File: src/rtl/reg_dump_streamer.sv
// Snapshots the register-file tap on Trigger and streams it out as a byte frame.
// Define REG_DUMP_CHECKSUM_EN to append a modulo-2^REG_W checksum byte to each frame.
module reg_dump_streamer #(
    parameter int NUM_REGS = 8,
    parameter int REG_W = 8,
    parameter logic [REG_W-1:0] HEADER = 8'hA5
) (
    input  logic                      Clk,
    input  logic                      Reset,
    input  logic                      Trigger,
    input  logic [NUM_REGS*REG_W-1:0] RegFlat,
    output logic [REG_W-1:0]          Out_data,
    output logic                      Out_valid,
    input  logic                      Out_ready,
    output logic                      Busy,
    output logic                      Done,
    output logic                      TrigDropped
);

    localparam int IDX_W = (NUM_REGS > 1) ? $clog2(NUM_REGS) : 1;
    localparam logic [IDX_W-1:0] LAST = IDX_W'(NUM_REGS - 1);

    localparam logic [2:0] IDLE = 3'd0;
    localparam logic [2:0] HDR  = 3'd1;
    localparam logic [2:0] REGS = 3'd2;
    localparam logic [2:0] CSUM = 3'd3;
    localparam logic [2:0] FIN  = 3'd4;

    logic [2:0]       state;
    logic [2:0]       state_nxt;
    logic [IDX_W-1:0] idx;
    logic [REG_W-1:0] snap [NUM_REGS];
    logic             xfer;

`ifdef REG_DUMP_CHECKSUM_EN
    logic [REG_W-1:0] csum;
`endif

    assign xfer = Out_valid & Out_ready;

    always_comb begin
        state_nxt = state;
        unique case (state)
            IDLE: if (Trigger) state_nxt = HDR;
            HDR:  if (xfer) state_nxt = REGS;
            REGS: begin
                if (xfer && idx == LAST) begin
`ifdef REG_DUMP_CHECKSUM_EN
                    state_nxt = CSUM;
`else
                    state_nxt = FIN;
`endif
                end
            end
`ifdef REG_DUMP_CHECKSUM_EN
            CSUM: if (xfer) state_nxt = FIN;
`endif
            FIN:     state_nxt = IDLE;
            default: state_nxt = IDLE;
        endcase
    end

    // Data is forced to zero outside the byte-carrying states
    always_comb begin
        Out_valid = 1'b0;
        Out_data  = '0;
        unique case (state)
            HDR: begin
                Out_valid = 1'b1;
                Out_data  = HEADER;
            end
            REGS: begin
                Out_valid = 1'b1;
                Out_data  = snap[idx];
            end
`ifdef REG_DUMP_CHECKSUM_EN
            CSUM: begin
                Out_valid = 1'b1;
                Out_data  = csum;
            end
`endif
            default: begin
                Out_valid = 1'b0;
                Out_data  = '0;
            end
        endcase
    end

    assign Busy        = (state != IDLE);
    assign Done        = (state == FIN);
    assign TrigDropped = Trigger & (state != IDLE);

    always_ff @(posedge Clk or negedge Reset) begin
        if (!Reset) begin
            state <= IDLE;
            idx   <= '0;
            for (int i = 0; i < NUM_REGS; i++) begin
                snap[i] <= '0;
            end
        end else begin
            state <= state_nxt;
            if (state == IDLE && Trigger) begin
                idx <= '0;
                for (int i = 0; i < NUM_REGS; i++) begin
                    snap[i] <= RegFlat[i*REG_W +: REG_W];
                end
            end else if (state == HDR && xfer) begin
                idx <= '0;
            end else if (state == REGS && xfer && idx != LAST) begin
                idx <= idx + IDX_W'(1);
            end
        end
    end

`ifdef REG_DUMP_CHECKSUM_EN
    // Running sum of every byte already accepted by the sink
    always_ff @(posedge Clk or negedge Reset) begin
        if (!Reset) begin
            csum <= '0;
        end else if (state == IDLE && Trigger) begin
            csum <= '0;
        end else if (xfer && (state == HDR || state == REGS)) begin
            csum <= csum + Out_data;
        end
    end
`endif

endmodule
File: config.mk
export PLATFORM = asap7
export DESIGN_NAME = reg_dump_streamer
export DESIGN_NICKNAME = d
export VERILOG_FILES = /design/src/rtl/reg_dump_streamer.sv
export SDC_FILE = /design/constraint.sdc
export NUM_CORES = 1
export LEC_CHECK = 0
export BUFFER_PORTS_ARGS = -buffer_cell BUFx3_ASAP7_75t_R
export CAP_MARGIN = 20
export CELL_PAD_IN_SITES_DETAIL_PLACEMENT = 1
export CELL_PAD_IN_SITES_GLOBAL_PLACEMENT = 1
export CORE_ASPECT_RATIO = 1.25
export CORE_MARGIN = 2
export CORE_UTILIZATION = 48
export CORNER = WC
export CTS_CLUSTER_SIZE = 40
export DETAILED_ROUTE_END_ITERATION = 7
export PLACE_DENSITY = 0.88
export SETUP_SLACK_MARGIN = 20.0
export SYNTH_ARGS = -nofsm -noshare
export SYNTH_HDL_FRONTEND = slang
export SYNTH_SLANG_ARGS = --single-unit
File: constraint.sdc
# times in ps, capacitances in fF
create_clock -name Clk -period 820 [get_ports Clk]
set_input_delay 164 -clock Clk [delete_from_list [all_inputs] [get_ports Clk]]
set_output_delay 164 -clock Clk [all_outputs]
set_load 3 [all_outputs]
==> impl_metrics.ini <==
[status]
status = finished, final reports clean

[sta]
max_freq_ghz = 1.439
holdWs_ps = 84.40
fin_crit_sh_pct = 84.74
drv_slew = 0
rsz0062_at_grt = no
min_period_ps = 694.9
worst_slack_ps = 125.1
finClkSkew_ps = 5.522
totalNegativeSetupSlack_ps = 0
hold_violations = 0
worstMarginPinSlew_ps = 317.7
timing.slew.headroom_pct = 0.7175
setup_viol = 0

[clock_network]
cts-resized-gates = 0
insertion_delay_ps = 91
postCtsHoldBufs = 0
numCtsBuffers = 9
cts_tree = built
root_buffer = BUFx4
cts_max_path_buffers = 2
cts_setup_buffers = 0
path_clk_slew_ps = 34
clock-sinks = 70
htree_levels = 3

[routing]
drc_errors = 0
vias_per_cell = 6.345
initialDrtViolationCount = 167
firstDrtPassIters = 4
vias = 3877
wl_per_cell_um = 2.059
routed_wl_um = 1258
antenna_left = 0

[global_routing]
grt.busiest_layer = M2
grt_pass1_vias = 3836
grt_usage_pct = 7.344
grt-ovfl-total = 0
grt_pass1_wl_um = 2000
grt_use_m4_pct = 2.813
m2_usage_pct = 15.00
grtUsagem3_pct = 14.34
grt_max_degree = 92

[setup_path]
crit_slowest_cell = BUFx3
cp_max_fo = 45
crit_chain = BUFx3 > NAND2x1 > OA211x2 > OR3x1 > AO33x2 > BUFx3
r2r-end = snap[13]$_DFFE_PN0P_
reg2reg_depth = 5
start_kind = flip-flop
crit_type = reg2out
arrival_ps = 531
endpoint_kind = output pin
crit_top_cell = BUFx3
rrSetupSlack_ps = 330
timing.rr.start = state[2]$_DFFE_PN0P_
cp_data_required_time_ps = 656
slowest_delay_ps = 99

[yosys]
synth_warnings = 1
synthCells = 383
synth_seq_cells = 70
syn_avg_cell_area_sq_um = 0.1426
ys_types = 23
ys_seq_area_share_pct = 48.60
netlist_area_sq_um = 54.60

[power_and_ir_drop]
leakagePower_nw = 596.9
cellPowerDensity_mw_per_mm2 = 6764
ir_drop_uv = 2505

[worst_hold_path]
min_path_type = in2async

[cells_and_area]
synthToLayoutAreaGrowth_pct = 21.55
drive_gt1_share_pct = 28.57
layout.cells.non_filler = 611
nFillCells = 834
nets = 588
fin_util_pct = 60.49
num_antenna_cells = 0
regArea_sq_um = 26.54
multi_input_area_sq_um = 23.39
final_common_cell = BUFx3
most-common-layout-cells = BUFx3 (82), AO21x1 (72), DFFASRHQNx1 (70), TIEHIx1 (70), NOR2x1 (67)

[floorplanning]
coreArea_sq_um = 109.7
die-area_sq_um = 215.6
die_w_um = 13.54
initial_core_util_pct = 49.77
die_h_um = 15.92
io_pins = 80
rows = 43

[job]
max_cap_viol_count = 0

[place]
post-place-ws_ps = 239.1
dp_hpwl_um = 961.4
dp_cells = 595
gp_congestion = 0.5605
numPortBuffers = 79
==> final cells by class <==
type / count / share of cell area, %
Multi-Input combinational cell: 252 / 35.24
Clock buffer: 15 / 2.944
Tie cell: 70 / 4.613
Tap cell: 86 / 3.779
Timing Repair Buffer: 85 / 11.20
Sequential cell: 70 / 39.98
Clock inverter: 1 / 0.1098
Inverter: 32 / 2.131
==> synthesized netlist by cell type <==
master       count  share of area [%]
AND2x2          12                1.9
AND2x4           1               0.27
AND3x1          10                1.6
AND4x1           2               0.37
AO21x1          72                 12
AO33x2           4                1.1
AOI21x1          5                1.1
BUFx12f          4                1.9
BUFx2            7               0.93
BUFx3           14                2.2
BUFx6f           3               0.80
DFFASRHQNx1     70                 49
INVx1           31                2.5
INVx2            1               0.11
NAND2x1         31                5.0
NOR2x1          67                 11
OA211x2         24                5.1
OA21x2           6                1.1
OAI21x1          1               0.21
OAI22x1          1               0.27
OR2x2            1               0.16
OR3x1           15                2.4
TIEHIx1          1              0.080
==> registers in the layout (all words and copies together), names as in the netlist <==
name / flops
snap: 64
idx: 3
state: 3
==> how the worst max path moves through the flow <==
stage / slack (ps) / to / start / cells after the start
2_1_floorplan: 322 / Out_data[2] / state[2]$_DFFE_PN0P_ / 5
3_3_place_gp: 245 / Out_data[7] / idx[0]$_DFFE_PN0P_ / 6
3_5_place_dp: 239 / Out_data[0] / idx[0]$_DFFE_PN0P_ / 6
4_1_cts: 132 / Out_data[0] / idx[0]$_DFFE_PN0P_ / 6
5_1_grt: 113 / Out_data[0] / idx[0]$_DFFE_PN0P_ / 6
6_report: 125 / Out_data[7] / idx[0]$_DFFE_PN0P_ / 6
==> critical path: cells and delay by family (launching register included) <==
kind,cells,cell delay (ps)
and+or+nand+nor,2,74
buffers and inverters,2,134
AOI/OAI and AO/OA,2,123
DFF,1,91
==> stage by stage <==
step	cell area (sq um)	power, mW
after global placement	64.34	0.3836
after detailed placement	64.34	0.3878
after floorplan	57.62	0.3578
after CTS	66.37	0.4499
after global routing	66.37	0.4671
final	66.37	0.4489
==> per-layer routing <==
layer | wire length [um] | part of all wire [%]
M2 | 440 | 35
M3 | 609 | 48
M4 | 117 | 9.3
M5 | 91 | 7.2
M6 | 0 | 0
M7 | 0 | 0
==> kinds of logic after synthesis <==
kind of cell	synth area share, %
buffers and inverters	8.491
and+or+nand+nor	22.43
AOI/OAI and AO/OA	20.40
other	0.08011
DFF	48.60
==> report_power, final <==
part / total, mW / switching (mW) / internal, mW
Clock: 0.0619 / 0.0268 / 0.0350
Combinational: 0.220 / 0.104 / 0.116
Sequential: 0.167 / 0.0341 / 0.133
No activity file was read; power rests on OpenSTA's default activity.
